--- src/rtl/fetch_unit_if.sv ---
// fetch_unit_if: instruction-memory request/response bus between fetch and imem
interface fetch_unit_if #(
    parameter int DATA_WIDTH = 32
);
    logic                  req_valid;
    logic                  req_ready;
    logic [DATA_WIDTH-1:0] addr;
    logic                  resp_valid;
    logic [DATA_WIDTH-1:0] resp_data;
    modport master (
        output req_valid, addr,
        input  req_ready, resp_valid, resp_data
    );
    modport slave (
        input  req_valid, addr,
        output req_ready, resp_valid, resp_data
    );
endinterface

--- src/rtl/fetch_unit.sv ---
// fetch_unit: RV32I fetch PC, single-outstanding imem fetch, IF/ID register with stall hold and redirect squash
module fetch_unit #(
    parameter int                    DATA_WIDTH = 32,
    parameter logic [DATA_WIDTH-1:0] RESET_PC   = 32'h0000_0000,
    parameter logic [DATA_WIDTH-1:0] NOP_INSTR  = 32'h0000_0013
) (
    input  logic                  clk,
    input  logic                  rst_n,
    fetch_unit_if.master          imem,
    input  logic                  PCsrc_E_i,
    input  logic [DATA_WIDTH-1:0] PCTarget_E_i,
    input  logic                  stall_D_i,
    output logic [DATA_WIDTH-1:0] instr_D_o,
    output logic [DATA_WIDTH-1:0] PC_D_o,
    output logic [DATA_WIDTH-1:0] PCPlus4_D_o,
    output logic                  valid_D_o,
    output logic [DATA_WIDTH-1:0] pc_F_o
);
    typedef enum logic [1:0] {REQ, WAIT, HOLD, DROP} state_t;
    state_t                state_q;
    logic [DATA_WIDTH-1:0] pc_q;
    logic [DATA_WIDTH-1:0] hold_q;
    logic [DATA_WIDTH-1:0] instr_q;
    logic [DATA_WIDTH-1:0] pc_id_q;
    logic [DATA_WIDTH-1:0] pcp4_id_q;
    logic                  valid_q;
    logic                  fire_d;
    logic                  deliver_d;
    logic [DATA_WIDTH-1:0] pc_plus4_d;
    logic [DATA_WIDTH-1:0] target_d;
    logic [DATA_WIDTH-1:0] fetched_d;
    assign imem.req_valid = (state_q == REQ);
    assign imem.addr      = pc_q;
    assign pc_F_o         = pc_q;
    assign instr_D_o      = instr_q;
    assign PC_D_o         = pc_id_q;
    assign PCPlus4_D_o    = pcp4_id_q;
    assign valid_D_o      = valid_q;
    // Handshake, delivery and next-PC terms shared by the FSM and the IF/ID register
    always_comb begin
        fire_d     = (state_q == REQ) && imem.req_ready;
        pc_plus4_d = pc_q + DATA_WIDTH'(4);
        target_d   = PCTarget_E_i & ~DATA_WIDTH'(3);
        deliver_d  = !PCsrc_E_i && !stall_D_i &&
                     (((state_q == WAIT) && imem.resp_valid) || (state_q == HOLD));
        fetched_d  = (state_q == HOLD) ? hold_q : imem.resp_data;
    end
    // Fetch FSM: redirect beats everything; DROP keeps waiting for the response still owed
    always_ff @(posedge clk) begin
        if (!rst_n) begin
            state_q <= REQ;
            pc_q    <= RESET_PC;
            hold_q  <= '0;
        end else if (PCsrc_E_i) begin
            pc_q    <= target_d;
            hold_q  <= '0;
            state_q <= (state_q == REQ)  ? (fire_d ? DROP : REQ) :
                       (state_q == HOLD) ? REQ :
                       (imem.resp_valid ? REQ : DROP);
        end else begin
            if (deliver_d)
                pc_q <= pc_plus4_d;
            case (state_q)
                REQ:  if (fire_d) state_q <= WAIT;
                WAIT: if (imem.resp_valid) begin
                          if (stall_D_i) begin
                              hold_q  <= imem.resp_data;
                              state_q <= HOLD;
                          end else begin
                              state_q <= REQ;
                          end
                      end
                HOLD: if (!stall_D_i) state_q <= REQ;
                default: if (imem.resp_valid) state_q <= REQ;
            endcase
        end
    end
    // IF/ID register: squash on redirect, load on delivery, hold on stall, otherwise bubble
    always_ff @(posedge clk) begin
        if (!rst_n) begin
            valid_q   <= 1'b0;
            instr_q   <= NOP_INSTR;
            pc_id_q   <= '0;
            pcp4_id_q <= '0;
        end else if (PCsrc_E_i) begin
            valid_q <= 1'b0;
            instr_q <= NOP_INSTR;
        end else if (deliver_d) begin
            valid_q   <= 1'b1;
            instr_q   <= fetched_d;
            pc_id_q   <= pc_q;
            pcp4_id_q <= pc_plus4_d;
        end else if (!stall_D_i) begin
            valid_q <= 1'b0;
            instr_q <= NOP_INSTR;
        end
    end
endmodule
--- src/flat_wrapper.sv ---
// flat-port wrapper written by rule: the top's interface ports become plain ports
module fetch_unit_flat 
#(
    parameter int                    DATA_WIDTH = 32,
    parameter logic [DATA_WIDTH-1:0] RESET_PC   = 32'h0000_0000,
    parameter logic [DATA_WIDTH-1:0] NOP_INSTR  = 32'h0000_0013
)
  (clk, rst_n, PCsrc_E_i, PCTarget_E_i, stall_D_i, instr_D_o, PC_D_o, PCPlus4_D_o, valid_D_o, pc_F_o, imem_req_valid, imem_addr, imem_req_ready, imem_resp_valid, imem_resp_data);
  fetch_unit_if #(.DATA_WIDTH(DATA_WIDTH)) imem_i ();
  input  logic clk;
  input  logic rst_n;
  input  logic PCsrc_E_i;
  input  logic [DATA_WIDTH-1:0] PCTarget_E_i;
  input  logic stall_D_i;
  output logic [DATA_WIDTH-1:0] instr_D_o;
  output logic [DATA_WIDTH-1:0] PC_D_o;
  output logic [DATA_WIDTH-1:0] PCPlus4_D_o;
  output logic valid_D_o;
  output logic [DATA_WIDTH-1:0] pc_F_o;
  output wire logic [$bits(imem_i.req_valid)-1:0] imem_req_valid;
  output wire logic [$bits(imem_i.addr)-1:0] imem_addr;
  input wire logic [$bits(imem_i.req_ready)-1:0] imem_req_ready;
  input wire logic [$bits(imem_i.resp_valid)-1:0] imem_resp_valid;
  input wire logic [$bits(imem_i.resp_data)-1:0] imem_resp_data;
  assign imem_req_valid = imem_i.req_valid;
  assign imem_addr = imem_i.addr;
  assign imem_i.req_ready = imem_req_ready;
  assign imem_i.resp_valid = imem_resp_valid;
  assign imem_i.resp_data = imem_resp_data;
  fetch_unit #(.DATA_WIDTH(DATA_WIDTH), .RESET_PC(RESET_PC), .NOP_INSTR(NOP_INSTR)) u_core (.clk(clk), .rst_n(rst_n), .imem(imem_i), .PCsrc_E_i(PCsrc_E_i), .PCTarget_E_i(PCTarget_E_i), .stall_D_i(stall_D_i), .instr_D_o(instr_D_o), .PC_D_o(PC_D_o), .PCPlus4_D_o(PCPlus4_D_o), .valid_D_o(valid_D_o), .pc_F_o(pc_F_o));
endmodule
--- config.mk ---
export PLATFORM = asap7
export DESIGN_NAME = fetch_unit_flat
export DESIGN_NICKNAME = d
export VERILOG_FILES = /design/src/rtl/fetch_unit_if.sv /design/src/rtl/fetch_unit.sv /design/src/flat_wrapper.sv
export SDC_FILE = /design/constraint.sdc
export NUM_CORES = 1
export LEC_CHECK = 0
export BUFFER_PORTS_ARGS = -buffer_cell BUFx2_ASAP7_75t_R
export CORE_ASPECT_RATIO = 0.9
export CORE_UTILIZATION = 55
export CORNER = WC
export CTS_BUF_LIST = BUFx16f_ASAP7_75t_R
export CTS_CLUSTER_SIZE = 25
export DETAILED_ROUTE_END_ITERATION = 10
export PLACE_DENSITY = 0.94
export RECOVER_POWER = 100
export SYNTH_ARGS = -nofsm -noshare
export SYNTH_HDL_FRONTEND = slang
export SYNTH_SLANG_ARGS = --single-unit
export TNS_END_PERCENT = 30
--- constraint.sdc ---
# times in ps, capacitances in fF
create_clock -name clk -period 1000 [get_ports clk]
set_clock_uncertainty 10 [all_clocks]
set_input_delay 200 -clock clk [delete_from_list [all_inputs] [get_ports clk]]
set_output_delay 200 -clock clk [all_outputs]
set_load 5 [all_outputs]
--- asap7_excerpts/config.mk ---
# Some lines of asap7/config.mk
# A value set with ?= is a default, which the design's own settings replace.
export DONT_USE_CELLS          = *x1p*_ASAP7* *xp*_ASAP7*
export DONT_USE_CELLS          += SDF* ICG*
export PLACE_DENSITY ?= 0.60
export MIN_ROUTING_LAYER       ?= M2
export MIN_CLK_ROUTING_LAYER   ?= M4
export MAX_ROUTING_LAYER       ?= M7
--- asap7_excerpts/tech.lef ---
# Some lines of asap7/lef/asap7_tech_1x_201209.lef
LAYER M1
  TYPE ROUTING ;
  DIRECTION VERTICAL ;
  PITCH 0.036 ;
  WIDTH 0.018 ;
END M1
LAYER M2
  TYPE ROUTING ;
  DIRECTION HORIZONTAL ;
  WIDTH 0.018 ;
  PITCH 0.045 0.036 ;
END M2
LAYER M3
  TYPE ROUTING ;
  DIRECTION VERTICAL ;
  PITCH 0.036 ;
  WIDTH 0.018 ;
END M3
LAYER M4
  TYPE ROUTING ;
  DIRECTION HORIZONTAL ;
  PITCH 0.048 ;
  WIDTH 0.024 ;
END M4
LAYER M5
  TYPE ROUTING ;
  DIRECTION VERTICAL ;
  PITCH 0.048 ;
  WIDTH 0.024 ;
END M5
LAYER M6
  TYPE ROUTING ;
  DIRECTION HORIZONTAL ;
  PITCH 0.064 ;
  WIDTH 0.032 ;
END M6
LAYER M7
  TYPE ROUTING ;
  DIRECTION VERTICAL ;
  PITCH 0.064 ;
  WIDTH 0.032 ;
  TYPE ROUTING ;
  DIRECTION VERTICAL ;
END M7
# Some lines of asap7/lef/asap7sc7p5t_28_R_1x_220121a.lef
SITE asap7sc7p5t
  CLASS CORE ;
  SIZE 0.054 BY 0.270 ;
END asap7sc7p5t
--- asap7_excerpts/setRC.tcl ---
# Some lines of asap7/setRC.tcl
# kohm/um and fF/um, for estimates until the routed wires are extracted.
set_layer_rc -layer M2 -resistance 4.62311E-02 -capacitance 1.84542E-01
set_layer_rc -layer M3 -resistance 3.63251E-02 -capacitance 1.53955E-01
set_layer_rc -layer M4 -resistance 2.03083E-02 -capacitance 1.89434E-01
set_layer_rc -layer M5 -resistance 1.93005E-02 -capacitance 1.71593E-01
set_layer_rc -layer M6 -resistance 1.18619E-02 -capacitance 1.76146E-01
set_layer_rc -layer M7 -resistance 1.25311E-02 -capacitance 1.47030E-01
set_wire_rc -signal -resistance 3.23151E-02 -capacitance 1.73323E-01
set_wire_rc -clock -resistance 5.13971E-02 -capacitance 1.44549E-01
--- asap7_excerpts/cells.lib ---
/* An excerpt, not the whole library; the values are those that the flow read. Cells: for some kinds
   of gate, the type with the most total area after synthesis of the first run. Some cells of the
   worst setup path after layout of the first run are included. Some of that path's arcs have their
   delay table, in full. Further tables are examples, with their first few index points only. Units
   and nominal conditions, the same in each file, are given once. Other cells, attributes and tables
   are omitted. */
/* asap7/lib/NLDM/asap7sc7p5t_INVBUF_RVT_SS_nldm_220122.lib.gz */
library (asap7sc7p5t_INVBUF_RVT_SS_nldm_211120) {
  delay_model : table_lookup;
  capacitive_load_unit (1,ff);
  leakage_power_unit : "1pW";
  time_unit : "1ps";
  voltage_unit : "1V";
  nom_temperature : 100;
  nom_voltage : 0.63;
  operating_conditions (PVT_0P63V_100C) {
    process : 1;
    temperature : 100;
    voltage : 0.63;
  }
  lu_table_template (delay_template_7x7_x1) {
    variable_1 : input_net_transition;
    variable_2 : total_output_net_capacitance;
  }
  cell (BUFx2_ASAP7_75t_R) {
    area : 0.0729;
    leakage_power () {
      value : 1885.9;
    }
    pin (Y) {
      direction : output;
      function : "A";
      timing () {
        related_pin : "A";
        timing_sense : positive_unate;
        timing_type : combinational;
        cell_rise (delay_template_7x7_x1) {
          index_1 ("5, 10, 20, 40, 80, 160, 320");
          index_2 ("1.44, 2.88, 5.76, 11.52, 23.04, 46.08, 92.16");
          values ( \
            "24.4071, 29.7048, 39.3654, 58.0474, 95.0163, 168.819, 316.285", \
            "26.3042, 31.6256, 41.1868, 59.9505, 96.839, 170.67, 318.201", \
            "29.897, 35.1704, 44.8399, 63.53, 100.531, 174.337, 321.807", \
            "36.702, 41.9959, 51.6744, 70.2806, 107.291, 181.112, 328.579", \
            "46.8935, 52.3365, 62.1418, 80.8792, 117.768, 191.583, 339.081", \
            "60.9308, 66.7068, 76.5867, 95.437, 132.318, 205.994, 353.48", \
            "79.8397, 86.3696, 96.8407, 115.442, 152.355, 226.391, 373.977" \
          );
        }
      }
    }
    pin (A) {
      direction : input;
      capacitance : 0.5065;
    }
  }
}
/* asap7/lib/NLDM/asap7sc7p5t_OA_RVT_SS_nldm_211120.lib.gz */
library (asap7sc7p5t_OA_RVT_SS_nldm_211120) {
  lu_table_template (delay_template_7x7_x1) {
    variable_1 : input_net_transition;
    variable_2 : total_output_net_capacitance;
  }
  cell (OA211x2_ASAP7_75t_R) {
    area : 0.11664;
    leakage_power () {
      value : 2244.72;
    }
    pin (Y) {
      direction : output;
      function : "(A1 * B * C) + (A2 * B * C)";
      timing () {
        related_pin : "A1";
        timing_sense : positive_unate;
        timing_type : combinational;
        cell_rise (delay_template_7x7_x1) {
          index_1 ("5, 10, 20, 40, 80, 160, 320");
          index_2 ("1.44, 2.88, 5.76, 11.52, 23.04, 46.08, 92.16");
          values ( \
            "37.8339, 44.3584, 55.2799, 74.8001, 112.159, 186.04, 333.436", \
            "39.2214, 45.7299, 56.6646, 76.1929, 113.531, 187.435, 334.832", \
            "42.1827, 48.7102, 59.6258, 79.1572, 116.501, 190.413, 337.813", \
            "48.538, 54.9962, 65.9056, 85.4219, 122.854, 196.77, 344.178", \
            "59.4174, 65.9883, 76.9229, 96.4618, 133.893, 207.805, 355.224", \
            "74.2894, 81.0469, 92.1645, 111.841, 149.518, 223.403, 370.828", \
            "94.1479, 101.523, 112.95, 132.903, 170.331, 244.55, 392.209" \
          );
        }
      }
    }
    pin (A1) {
      direction : input;
      capacitance : 0.452518;
    }
    pin (A2) {
      direction : input;
      capacitance : 0.481403;
    }
    pin (B) {
      direction : input;
      capacitance : 0.364942;
    }
    pin (C) {
      direction : input;
      capacitance : 0.375156;
    }
  }
}
/* asap7/lib/NLDM/asap7sc7p5t_SEQ_RVT_SS_nldm_220123.lib */
library (asap7sc7p5t_SEQ_RVT_SS_nldm_220123) {
  power_lut_template (passive_power_template_7x1) {
    variable_1 : input_transition_time;
  }
  cell (DFFHQNx1_ASAP7_75t_R) {
    area : 0.2916;
    leakage_power () {
      value : 3148.24;
    }
    pin (QN) {
      direction : output;
      function : "IQN";
    }
    pin (CLK) {
      direction : input;
      capacitance : 0.446638;
      internal_power () {
        when : "(!D * !QN)";
        fall_power (passive_power_template_7x1) {
          index_1 ("5, 10, 20");
          values ( \
            "0.451302, 0.449199, 0.445102" \
          );
        }
      }
    }
    pin (D) {
      direction : input;
      capacitance : 0.524726;
    }
    ff (IQN,IQNN) {
      clocked_on : "CLK";
      next_state : "!D";
    }
  }
}
/* asap7/lib/NLDM/asap7sc7p5t_SIMPLE_RVT_SS_nldm_211120.lib.gz */
library (asap7sc7p5t_SIMPLE_RVT_SS_nldm_211120) {
  lu_table_template (delay_template_7x7_x1) {
    variable_1 : input_net_transition;
    variable_2 : total_output_net_capacitance;
  }
  cell (NAND2x1_ASAP7_75t_R) {
    area : 0.08748;
    leakage_power () {
      value : 1019.9;
    }
    pin (Y) {
      direction : output;
      function : "(!A) + (!B)";
    }
    pin (A) {
      direction : input;
      capacitance : 0.924899;
    }
    pin (B) {
      direction : input;
      capacitance : 0.924444;
    }
  }
  cell (OR2x2_ASAP7_75t_R) {
    area : 0.08748;
    pin (Y) {
      direction : output;
      function : "(A) + (B)";
      timing () {
        related_pin : "B";
        timing_sense : positive_unate;
        timing_type : combinational;
        cell_rise (delay_template_7x7_x1) {
          index_1 ("5, 10, 20, 40, 80, 160, 320");
          index_2 ("1.44, 2.88, 5.76, 11.52, 23.04, 46.08, 92.16");
          values ( \
            "25.4373, 30.8052, 40.5336, 59.2504, 96.2516, 170.067, 317.613", \
            "27.3071, 32.6016, 42.3941, 61.0974, 98.2125, 171.942, 319.469", \
            "30.8943, 36.2329, 45.9611, 64.6709, 101.709, 175.532, 323.074", \
            "37.8395, 43.1584, 52.8576, 71.5199, 108.34, 182.197, 329.742", \
            "48.3695, 53.9155, 63.707, 82.4349, 119.247, 193.085, 340.648", \
            "63.1556, 69.0003, 79.1139, 97.7173, 134.68, 208.346, 355.525", \
            "83.7985, 90.4049, 100.819, 119.657, 156.836, 230.516, 378.034" \
          );
        }
      }
    }
    pin (A) {
      direction : input;
      capacitance : 0.473034;
    }
    pin (B) {
      direction : input;
      capacitance : 0.486821;
    }
  }
}
Word level (Yosys, flattened, before mapping):

Cells that the tools add are included.

* bits in registers: 163
* input port bits: 70
* output and inout bits: 162
* logic and storage cells: 49

* add/subtract/negate cells: 1
* equal/unequal tests: 6
* muxes and demuxes: 18
* bitwise gates (word level): 2
* reductions and logical operators: 14

Operators by type and width (number)
* two-way mux 32 bit: 5
* adder 32 x 3 -> 32 bit (second input constant): 1
* two-way mux 2 bit: 10
* inequality test 3 bit (second input constant): 2
* case mux 2 bit (3 select lines): 1
* logical AND 1 bit: 4
* AND reduction 4 bit: 1
* nonzero test 4 bit: 1
* inequality test 3 x 2 -> 1 bit (second input constant): 1
* AND reduction 3 bit: 1
* == test 2 x 1 -> 1 bit (second input constant): 1
* == test 2 bit (second input constant): 1
* zero test 1 bit: 2
* zero test 2 bit: 1
* two-way mux 1 bit: 2
* inequality test 2 x 1 -> 1 bit (second input constant): 1
* inverter 1 bit: 2
* AND reduction 2 bit: 1
* nonzero test 2 bit: 1
* OR reduction 2 bit: 1
* logical OR 1 bit: 1

Longest topological paths before layout:

Gate-level depths: netlist of the first run.

* depth after elaboration: 6
* depth in mapped cells: 9
* gate-level depth less buffers: 6

Worst setup path before layout of the first run:

No wires, ideal clock.

* path kind: register -> register
* start: register u_core.pc_q[5] (netlist: u_core.imem.addr[5])
* end: register u_core.pc_q[31] (netlist: u_core.imem.addr[31])
* library setup time: 8.5 ps
* arrival: 539.6 ps
* data required time: 981.5 ps
* path slack: 441.9 ps
* cell stages (with the launch flop): 9
* buffers on the path: 2
* period minus slack after synthesis: 558.1 ps
* cells stage by stage: DFFHQNx1 -> OR5x1 -> OR5x1 -> BUFx3 -> OR4x1 -> OR2x2 -> XNOR2x1 -> AO32x1 -> BUFx2

* longest elaborated chain between the ends: 3

RTL lines
* start: declaration: line fetch_unit.sv:21 `logic [DATA_WIDTH-1:0] pc_q;`
* start signal: assignment: line fetch_unit.sv:55 `pc_q <= target_d;`
* start signal: assignment: line fetch_unit.sv:62 `pc_q <= pc_plus4_d;`
* adder 32 x 3 -> 32 bit: line fetch_unit.sv:42 `pc_plus4_d = pc_q + DATA_WIDTH'(4);`
* two-way mux 32 bit: line fetch_unit.sv:61 `if (deliver_d)`
* two-way mux 32 bit: line fetch_unit.sv:54 `end else if (PCsrc_E_i) begin`

Every way passes these cells. The select of a mux whose other input is x is not followed.
A chain may end at the register's enable or synchronous reset.

Worst setup path after layout of the first run:

* start: register u_core.state_q[0]
* end: register u_core.pc_id_q[4] (netlist: u_core.PC_D_o[4])

* longest elaborated chain between the ends: 5
* elaborated cells on any way between the ends: 6
* those cells by class: eq/ne (2); reduce/logical (4)

RTL lines
* start: declaration: line fetch_unit.sv:20 `state_t state_q;`
* start signal: assignment: line fetch_unit.sv:57 `state_q <= (state_q == REQ) ? (fire_d ? DROP : REQ) :`
* == test 2 x 1 -> 1 bit: line fetch_unit.sv:45 `(((state_q == WAIT) && imem.resp_valid) || (state_q == HOLD));`
* logical AND 1 bit: line fetch_unit.sv:45
* logical OR 1 bit *: line fetch_unit.sv:45
* logical AND 1 bit *: line fetch_unit.sv:44 `deliver_d = !PCsrc_E_i && !stall_D_i &&`
* AND reduction 2 bit (no source line) *
* end signal: assignment: line fetch_unit.sv:91 `pc_id_q <= pc_q;`
* end: declaration: line fetch_unit.sv:24 `logic [DATA_WIDTH-1:0] pc_id_q;`

Mark *: on every way between the ends. The rest lies on a longest branch, timed or not.

The excerpt's cells in the synthesized netlist of the first run:

Instances and area
* DFFHQNx1: number 157, area 45.781 µm²
* BUFx2: number 184, area 13.414 µm²
* OA211x2: number 86, area 10.031 µm²
* NAND2x1: number 87, area 7.611 µm²
* OR2x2: number 44, area 3.849 µm²
* types not in the excerpt (19): number 430, area 35.356 µm²
* total: number 988, area 116.042 µm²

Slew, load and delay along the final worst setup path of the first run:

Extracted parasitics: loads include the wires, and delays are computed at the effective capacitance, not at the whole load.

* path kind: register -> register
* launch clock arrival: 82.8 ps

Arc by arc
* DFFHQNx1: pins CLK->QN, edges rise->fall, input wire delay 0.0 ps, input transition 17.3 ps, fanout 35, load 26.89 fF, arc delay 216.9 ps
* INVx1: pins A->Y, edges fall->rise, input wire delay 3.8 ps, input transition 303.6 ps, fanout 4, load 2.64 fF, arc delay 82.9 ps
* AND3x1: pins B->Y, edges rise->rise, input wire delay 0.2 ps, input transition 109.4 ps, fanout 5, load 4.34 fF, arc delay 80.0 ps
* OA211x2: pins A1->Y, edges rise->rise, input wire delay 0.7 ps, input transition 73.5 ps, fanout 34, load 26.78 fF, arc delay 137.5 ps
* BUFx2: pins A->Y, edges rise->rise, input wire delay 1.5 ps, input transition 214.5 ps, fanout 41, load 28.98 fF, arc delay 155.1 ps
* OR2x2: pins B->Y, edges rise->rise, input wire delay 5.3 ps, input transition 226.2 ps, fanout 1, load 0.44 fF, arc delay 67.4 ps
* OA211x2: pins B->Y, edges rise->rise, input wire delay 0.0 ps, input transition 19.6 ps, fanout 1, load 0.63 fF, arc delay 39.1 ps

* arrival: 873.4 ps
* data required time: 1046.9 ps
* path slack: 173.5 ps

==> impl_metrics.yaml, run 1 <==
grt:
  gr-total-overflow: 0
  track_usage: 0.109
  grt_pass1_vias: 7903
  grt_max_degree: 57
  grt_pass1_wl_um: 3900
synth:
  ys_warn_count: 1
  synth_area_leaders: "DFFHQNx1, BUFx2, OA211x2, NAND2x1, INVx1"
  synth_seq_area_share: 0.395
  synth_area_leader_cell: "DFFHQNx1"
  synth_cells: 988
  yosys_register_bits: 157
  syn_avg_cell_area_um2: 0.117
  synthesis.area_um2: 116
  synth_top_area_frac: 0.395
  synth_cell_types: 24
clocking:
  cts.sinks: 157
  ctsResizeCount: 0
  cts_buffer_depth: 2
  clock-root-buffer: "BUFx16f"
  holdBufCountCts: 0
  post-cts-setup-buffers: 0
  cts_buffers: 17
  clock_latency_ps: 83
  cts_tree: "built"
  cts_max_level: 4
  clk_pin_slew_ps: 18
placed_design:
  place_ws_ps: 269
  portBuffers: 221
  hpwl_um: 1740
  gp_congestion: 0.567
sta:
  fin_tns_setup_ps: 0
  setup_viol: 0
  finalCriticalPeriod_ps: 827
  maxSlewViolCount: 92
  fmax_mhz: 1210
  rsz0062_at_grt: "no"
  post-route-period-util: 0.827
  tightest_slew_ps: 412
  hold_viol: 0
  setup_slack_ps: 173
  relSlewSlack: -0.289
pwr:
  cellPowerDensity_mw_per_mm2: 2950
  p_leak_uw: 1.83
  ir_worst_vdd_v: 0.00171
detailed_routing:
  vias_per_cell: 7.28
  routed_wl_um: 2480
  drc_errors: 0
  wl_m3_um: 1120
  wl_m4_um: 374
  wl_m2_um: 869
  via_count: 8545
  ant_nets: 0
  drt_iter0_drc: 229
  firstDrtPassIters: 4
  wl_per_cell_um: 2.11
setup_path:
  crit_arrival_ps: 873
  crit_required_ps: 1047
  cp_max_fo: 41
  worstSetupPathType: "reg2reg"
  worstSetupStartpointType: "flip-flop"
  cp-end-kind: "flip-flop"
worst_hold_path:
  hp-class: "reg2reg"
die:
  fp.dieW_um: 17.3
  rows: 50
  initial_core_util: 0.562
  die_y_um: 15.8
  fp.coreArea_um2: 206
  pin_count: 232
  dieArea_um2: 273
status:
  status: "finished, violations left"
  violations: "slew limit"
finish:
  antenna_cells: 0
  area_delta_synth_final_pct: 12.3
  layout-drive-gt1-share: 0.462
  fin_nets: 1131
job:
  timing.max_cap.violations: 0
[placed cells by master (no fill, tap or decap), types with 18 or more instances in the layout]
cell      count
BUFx2       233
DFFHQNx1    157
INVx1       129
NAND2x1      87
OA211x2      86
AO21x1       60
AND2x2       49
OA21x2       46
OR2x2        44
AO32x1       36
AND3x1       23
NOR2x1       21
OR3x1        19
BUFx16f      18
[power breakdown]
group	internal (µW)	switching, µW	leakage, µW	total, µW
logic	22.9	30.7	1.27	54.8
clock network	103	68.6	0.149	171
registers	154	4.73	0.408	159
[cells by family (layout without fill, tap and decap cells)]
logic type / count (synthesis) / after routing / synth area share
xor+xnor: 7 / 7 / 0.00980
buf+inv: 315 / 394 / 0.166
compound gates: 253 / 253 / 0.235
other cells: 1 / 8 / 0.000377
flops: 157 / 157 / 0.395
simple gates: 255 / 255 / 0.194
[final cells by class]
type | count | area [µm²]
multi-input combinational | 515 | 50.9
tie | 8 | 0.350
clock buffer | 18 | 5.77
timing repair buffer | 233 | 17.0
tap | 100 | 2.92
inverter | 129 | 5.64
sequential | 157 | 45.8
clock inverter | 14 | 1.95
fill | 966 | 76.0
[per-stage QoR]
step	std cells	utilization	instance area (µm²)	hold WS, ps	power [µW]
2_1_floorplan	995	-	116	88.5	209
3_3_place_gp	1142	0.595	123	91.1	217
3_5_place_dp	1142	0.595	123	92.2	218
4_1_cts	1174	0.632	130	92.5	386
5_1_grt	1174	0.632	130	98.9	394
6_report	1174	0.632	130	92.7	385
[worst max-delay path: stages, from the launching register on]
cell,delay (ps)
DFFHQNx1,217
INVx1,83
AND3x1,80
OA211x2,138
BUFx2,155
OR2x2,67
OA211x2,39
[registers in the layout, indices dropped and copies added (netlist names)]
register            cells
u_core.valid_D_o        1
u_core.state_q          2
u_core.hold_q          32
u_core.PC_D_o          30
u_core.imem.addr       30
u_core.instr_D_o       32
u_core.PCPlus4_D_o     30
[per-layer routing]
layer	track usage	vias to the layer above	part of all wire
M1	-	3285	-
M2	0.244	4403	0.35
M3	0.206	727	0.45
M4	0.0511	130	0.15
M5	0.0324	0	0.045
M6	0	0	0
M7	0	-	0
[final timing paths]
kind | startpoint | endpoint | slack (ps) | cells after the start
max | u_core.state_q[0]$_SDFFE_PN0P_ | u_core.PC_D_o[4]$_SDFFE_PN0P_ | 173 | 6
min | u_core.PCPlus4_D_o[2]$_SDFFE_PN0P_ | u_core.PCPlus4_D_o[2]$_SDFFE_PN0P_ | 93 | 2
max reg2reg | u_core.state_q[0]$_SDFFE_PN0P_ | u_core.PC_D_o[4]$_SDFFE_PN0P_ | 173 | 6
min reg2reg | u_core.PCPlus4_D_o[2]$_SDFFE_PN0P_ | u_core.PCPlus4_D_o[2]$_SDFFE_PN0P_ | 93 | 2
[cells in the mapped netlist]
| master | n |
|---|---|
| NOR2x1 | 21 |
| BUFx3 | 1 |
| AOI21x1 | 4 |
| OR5x1 | 6 |
| AO22x1 | 5 |
| OR3x1 | 19 |
| BUFx2 | 184 |
| OR4x1 | 6 |
| OA21x2 | 46 |
| AOI211x1 | 1 |
| TIELOx1 | 1 |
| OAI21x1 | 15 |
| BUFx6f | 1 |
| XNOR2x1 | 1 |
| OA211x2 | 86 |
| NAND2x1 | 87 |
| AO21x1 | 60 |
| AO32x1 | 36 |
| OR2x2 | 44 |
| INVx1 | 129 |
| XNOR2x2 | 6 |
| DFFHQNx1 | 157 |
| AND2x2 | 49 |
| AND3x1 | 23 |
Note: power is estimated with default switching activity, not from simulation.
==> run 2: changes to the inputs <==
- ABC_AREA: unset -> 1
- CORE_UTILIZATION: 55 -> 50
- PLACE_DENSITY: 0.94 -> 0.9
- clock period: 1000 -> 680 ps (I/O delays scaled with it)
==> run 2 against run 1 <==
The run still ends with slew limit unresolved. Largest cell class unchanged. Hold slack got worse by 16 ps. Critical path type unchanged. Setup slack got worse by 89 ps. Via count increased by 6.2%. Die area increased by 16%.
==> impl_metrics.yaml, run 2 <==
status:
  status: "finished, violations left"
  violations: "slew limit"
job:
  timing.max_cap.violations: 0
synth:
  synthesis.area_um2: 124
  ys_warn_count: 1
  synth_cell_types: 26
  synth_cells: 1061
  yosysMostFrequentCell: "NAND2x1"
  synthTopCellsByCount: "NAND2x1, DFFHQNx1, INVx1"
  syn_avg_cell_area_um2: 0.117
  synth_area_leaders: "DFFHQNx1, NAND2x1, AOI21x1, BUFx2, OA21x2"
  synth_flop_cell: "DFFHQNx1"
  async_flop_share: 0
  synth_seq_area_share: 0.368
  yosys_register_bits: 157
  synth_top_area_frac: 0.368
  synth_area_leader_cell: "DFFHQNx1"
clocking:
  cts_max_level: 4
  cts_tree: "built"
  ctsResizeCount: 0
  cts_buffers: 17
  cts_buffer_depth: 2
  cts.sinks: 157
  clk_pin_slew_ps: 20
  clock-root-buffer: "BUFx16f"
  holdBufCountCts: 0
  post-cts-setup-buffers: 0
  clock_latency_ps: 84
grt:
  track_usage: 0.104
  gr-total-overflow: 0
  grt_max_degree: 61
  grt_pass1_wl_um: 4240
  grt_pass1_vias: 8451
worst_hold_path:
  hp-class: "in2reg"
  min_from: "PCTarget_E_i[7]"
finish:
  fin_nets: 1263
  antenna_cells: 0
  layout-drive-gt1-share: 0.346
  layout_common_cells: "BUFx2, NAND2x1, DFFHQNx1"
  layout_commonest_cell: "BUFx2"
  fillers: 1207
  fin_cells: 1316
  area_delta_synth_final_pct: 16.3
setup_path:
  critPathLaunch: "u_core.state_q[1]$_SDFFE_PN0P_"
  critical_path.n_buffers_inverters: 3
  r2r_start: "u_core.state_q[1]$_SDFFE_PN0P_"
  crit_required_ps: 729
  cp-end-kind: "flip-flop"
  max_stage_delay_ps: 113
  cp_max_fo: 52
  crit_arrival_ps: 644
  worstPathCellList: "INVx1, NAND2x2, OA21x2, NOR2x1, INVx5, BUFx2, OA21x2"
  worstSetupPathType: "reg2reg"
  worstSetupStartpointType: "flip-flop"
  cpMaxStageDelayCell: "BUFx2"
  cpLargestDelayFamily: "buffers and inverters"
  timing.critical_path.mode_cell: "OA21x2"
detailed_routing:
  drc_errors: 0
  wl_m3_um: 1260
  wl_m2_um: 968
  vias_per_cell: 6.90
  routed_wl_um: 2690
  ant_nets: 0
  firstDrtPassIters: 4
  via_count: 9075
  drt_iter0_drc: 135
  wl_per_cell_um: 2.04
  wl_m4_um: 345
sta:
  maxSlewViolCount: 67
  setup_viol: 0
  hold_viol: 0
  post-route-period-util: 0.875
  fin_tns_setup_ps: 0
  hold_slack_ps: 76.7
  rsz0062_at_grt: "no"
  fmax_mhz: 1680
  finalCriticalPeriod_ps: 595
  tightest_slew_ps: 374
  relSlewSlack: -0.169
pwr:
  cellPowerDensity_mw_per_mm2: 3970
  p_leak_uw: 1.91
  fin_total_pwr_uw: 574
  ir_worst_vdd_v: 0.00294
placed_design:
  gp_congestion: 0.568
  placedCellCount: 1284
  hpwl_um: 1930
  portBuffers: 221
die:
  pin_count: 232
  fp.coreArea_um2: 246
  die_y_um: 17.0
  rows: 55
  dieArea_um2: 316
  initial_core_util: 0.505
  fp.dieW_um: 18.6
==> run 2: metrics by stage <==
step | utilization | instance area, µm² | setup WS [ps]
detailed placement | 0.550 | 135 | 97.0
floorplan | - | 125 | 210
global route | 0.587 | 145 | 60.7
CTS | 0.588 | 145 | 128
global placement | 0.550 | 135 | 101
finish | 0.587 | 145 | 84.7
==> run 2: cell type report <==
cell class,count,area [µm²],share of cell area
Timing Repair Buffer,237,17.5,0.121
Sequential cell,157,45.8,0.317
Clock inverter,15,3.81,0.0263
Tap cell,110,3.21,0.0222
Clock buffer,17,5.45,0.0377
Multi-Input combinational cell,629,62.1,0.430
Inverter,143,6.37,0.0441
Tie cell,8,0.350,0.00242
==> run 2: routing by layer <==
metal / share of wire / GRT usage / up-vias
M1: - / - / 3543
M2: 0.36 / 0.233 / 4741
M3: 0.47 / 0.206 / 651
M4: 0.13 / 0.0397 / 140
M5: 0.042 / 0.0320 / 0
M6: 0 / 0 / 0
M7: 0 / 0 / -
==> run 2: worst register-to-register path, delay by kind of cell, from the launching register on <==
family | cells | stage delay (ps)
buf+inv | 3 | 235
compound gates | 2 | 127
flops | 1 | 89
simple gates | 2 | 110
==> run 2: logic make-up (layout without fill, tap and decap cells) <==
kind of cell / after synthesis / after routing / synth area share
AOI/OAI and AO/OA: 285 / 285 / 0.249
xor gates and xnor gates: 9 / 9 / 0.0116
buffers and inverters: 274 / 412 / 0.130
DFF: 157 / 157 / 0.368
other: 1 / 8 / 0.000352
and+or+nand+nor: 335 / 335 / 0.240
==> run 2: final timing paths <==
check | to | cells after the start | slack [ps]
hold / removal | u_core.imem.addr[7]$_SDFFE_PN0P_ | 3 | 77
hold reg to reg | u_core.instr_D_o[13]$_SDFFE_PP0P_ | 3 | 87
setup / recovery | u_core.PC_D_o[27]$_SDFFE_PN0P_ | 7 | 85
setup reg to reg | u_core.PC_D_o[27]$_SDFFE_PN0P_ | 7 | 85
==> run 2: power by group <==
| part | switching, µW | internal, µW |
|---|---|---|
| Combinational | 50.6 | 27.1 |
| Clock | 115 | 149 |
| Sequential | 5.04 | 224 |
==> run 3: changes to the inputs <==
- CORE_UTILIZATION: 50 -> 55
- PLACE_DENSITY: 0.9 -> 0.93
- clock period: 680 -> 570 ps (I/O delays scaled with it)
==> run 3 against run 2 <==
Via count is 0.68% higher. Sequential share of layout area is 0.11 points higher. Clock power is 20% higher. Register-to-register slack worse by 27 ps. Wire length is 0.74% lower. Non-clock buffer count is 5 higher. Final cell count hardly changed. The flow now finishes without violations. Setup slack worse by 27 ps. Die area is 8.1% lower. Critical path depth is 1 higher. Sequential power is 20% higher.
==> impl_metrics.yaml, run 3 (same netlist as run 2, synthesis figures left out) <==
sta:
  relSlewSlack: 0.0603
  fin_tns_setup_ps: 0
  finalCriticalPeriod_ps: 512
  tightest_slew_ps: 301
  maxSlewViolCount: 0
  setup_viol: 0
  hold_viol: 0
  rsz0062_at_grt: "no"
  hold_slack_ps: 53.4
  post-route-period-util: 0.899
  fmax_mhz: 1950
grt:
  track_usage: 0.112
  grt_pass1_wl_um: 4220
  grt_max_degree: 61
  grt_pass1_vias: 8446
  gr-total-overflow: 0
setup_path:
  cp_max_fo: 31
  worstSetupPathType: "reg2reg"
  cp-end-kind: "flip-flop"
  crit_arrival_ps: 555
  worstSetupStartpointType: "flip-flop"
  crit_required_ps: 612
clocking:
  cts_max_level: 4
  post-cts-setup-buffers: 0
  cts_buffer_depth: 2
  cts.sinks: 157
  ctsResizeCount: 0
  clock-root-buffer: "BUFx16f"
  clock_latency_ps: 83
  clk_pin_slew_ps: 18
  holdBufCountCts: 0
  cts_tree: "built"
  cts_buffers: 17
finish:
  layout_common_cells: "BUFx2, NAND2x1, DFFHQNx1"
  fin_nets: 1268
  antenna_cells: 0
  area_delta_synth_final_pct: 15.9
  final_area_um2: 144
  fillers: 1059
  layout_commonest_cell: "BUFx2"
  layout-drive-gt1-share: 0.349
pwr:
  fin_total_pwr_uw: 688
  p_sw_frac: 0.273
  p_int_uw: 498
  ir_worst_vdd_v: 0.00333
  clock_power_share: 0.463
  power.switching_uw: 188
  cellPowerDensity_mw_per_mm2: 4770
  p_leak_uw: 1.93
  p_seq_frac: 0.400
  pwr-share-comb: 0.138
detailed_routing:
  ant_nets: 0
  vias_per_cell: 6.95
  via_count: 9137
  drc_errors: 0
  firstDrtPassIters: 4
  wl_per_cell_um: 2.03
  drt_iter0_drc: 170
  routed_wl_um: 2670
die:
  die_y_um: 16.3
  initial_core_util: 0.561
  fp.dieW_um: 17.8
  dieArea_um2: 290
  fp.coreArea_um2: 221
  pin_count: 232
  rows: 52
placed_design:
  hpwl_um: 1950
  gp_congestion: 0.565
  post_dp_cell_area_um2: 136
  portBuffers: 221
job:
  timing.max_cap.violations: 0
worst_hold_path:
  hp-class: "in2reg"
status:
  status: "finished, final reports clean"
-- run 3: final timing paths --
path / from / end / slack (ps) / cells after the start
hold reg to reg: u_core.instr_D_o[13]$_SDFFE_PP0P_ / u_core.instr_D_o[13]$_SDFFE_PP0P_ / 87 / 3
setup / recovery: u_core.state_q[0]$_SDFFE_PN0P_ / u_core.PCPlus4_D_o[17]$_SDFFE_PN0P_ / 58 / 8
setup reg to reg: u_core.state_q[0]$_SDFFE_PN0P_ / u_core.PCPlus4_D_o[17]$_SDFFE_PN0P_ / 58 / 8
hold / removal: PCTarget_E_i[7] / u_core.imem.addr[7]$_SDFFE_PN0P_ / 53 / 3
-- run 3: cell type report --
class | instances | area [µm²] | area share
clock inverter | 12 | 1.95 | 0.0136
tap | 104 | 3.03 | 0.0211
multi-input combinational | 629 | 62.1 | 0.431
clock buffer | 20 | 6.42 | 0.0445
sequential | 157 | 45.8 | 0.318
tie | 8 | 0.350 | 0.00243
timing repair buffer | 242 | 18.0 | 0.125
inverter | 143 | 6.40 | 0.0444
-- run 3: through the flow --
| step | utilization | std cells | setup WS, ps |
|---|---|---|---|
| floorplan | - | 1068 | 122 |
| global placement | 0.615 | 1283 | 82.1 |
| detailed placement | 0.615 | 1283 | 79.1 |
| CTS | 0.652 | 1315 | 77.0 |
| global route | 0.651 | 1315 | 37.5 |
| finish | 0.651 | 1315 | 57.8 |
-- run 3: metal layers --
metal,wire [µm],track usage
M7,0,0
M6,0,0
M5,135,0.0368
M4,342,0.0427
M3,1250,0.217
M2,947,0.251
-- run 3: power by group through the flow --
stage / Clock, µW / Sequential [µW] / Combinational [µW]
2_1_floorplan: 0 / 281 / 76.6
3_3_place_gp: 0 / 282 / 94.0
3_5_place_dp: 0 / 282 / 95.0
4_1_cts: 319 / 275 / 95.4
5_1_grt: 329 / 275 / 98.8
6_report: 318 / 275 / 94.6
-- run 3: worst max-delay path, stage by stage, from the launching register on --
cell      delay (ps)
DFFHQNx1          95
INVx1             29
NAND2x1           29
OA21x2            46
NOR2x1            30
INVx5             57
BUFx2            111
NAND2x1           37
AOI21x1           22
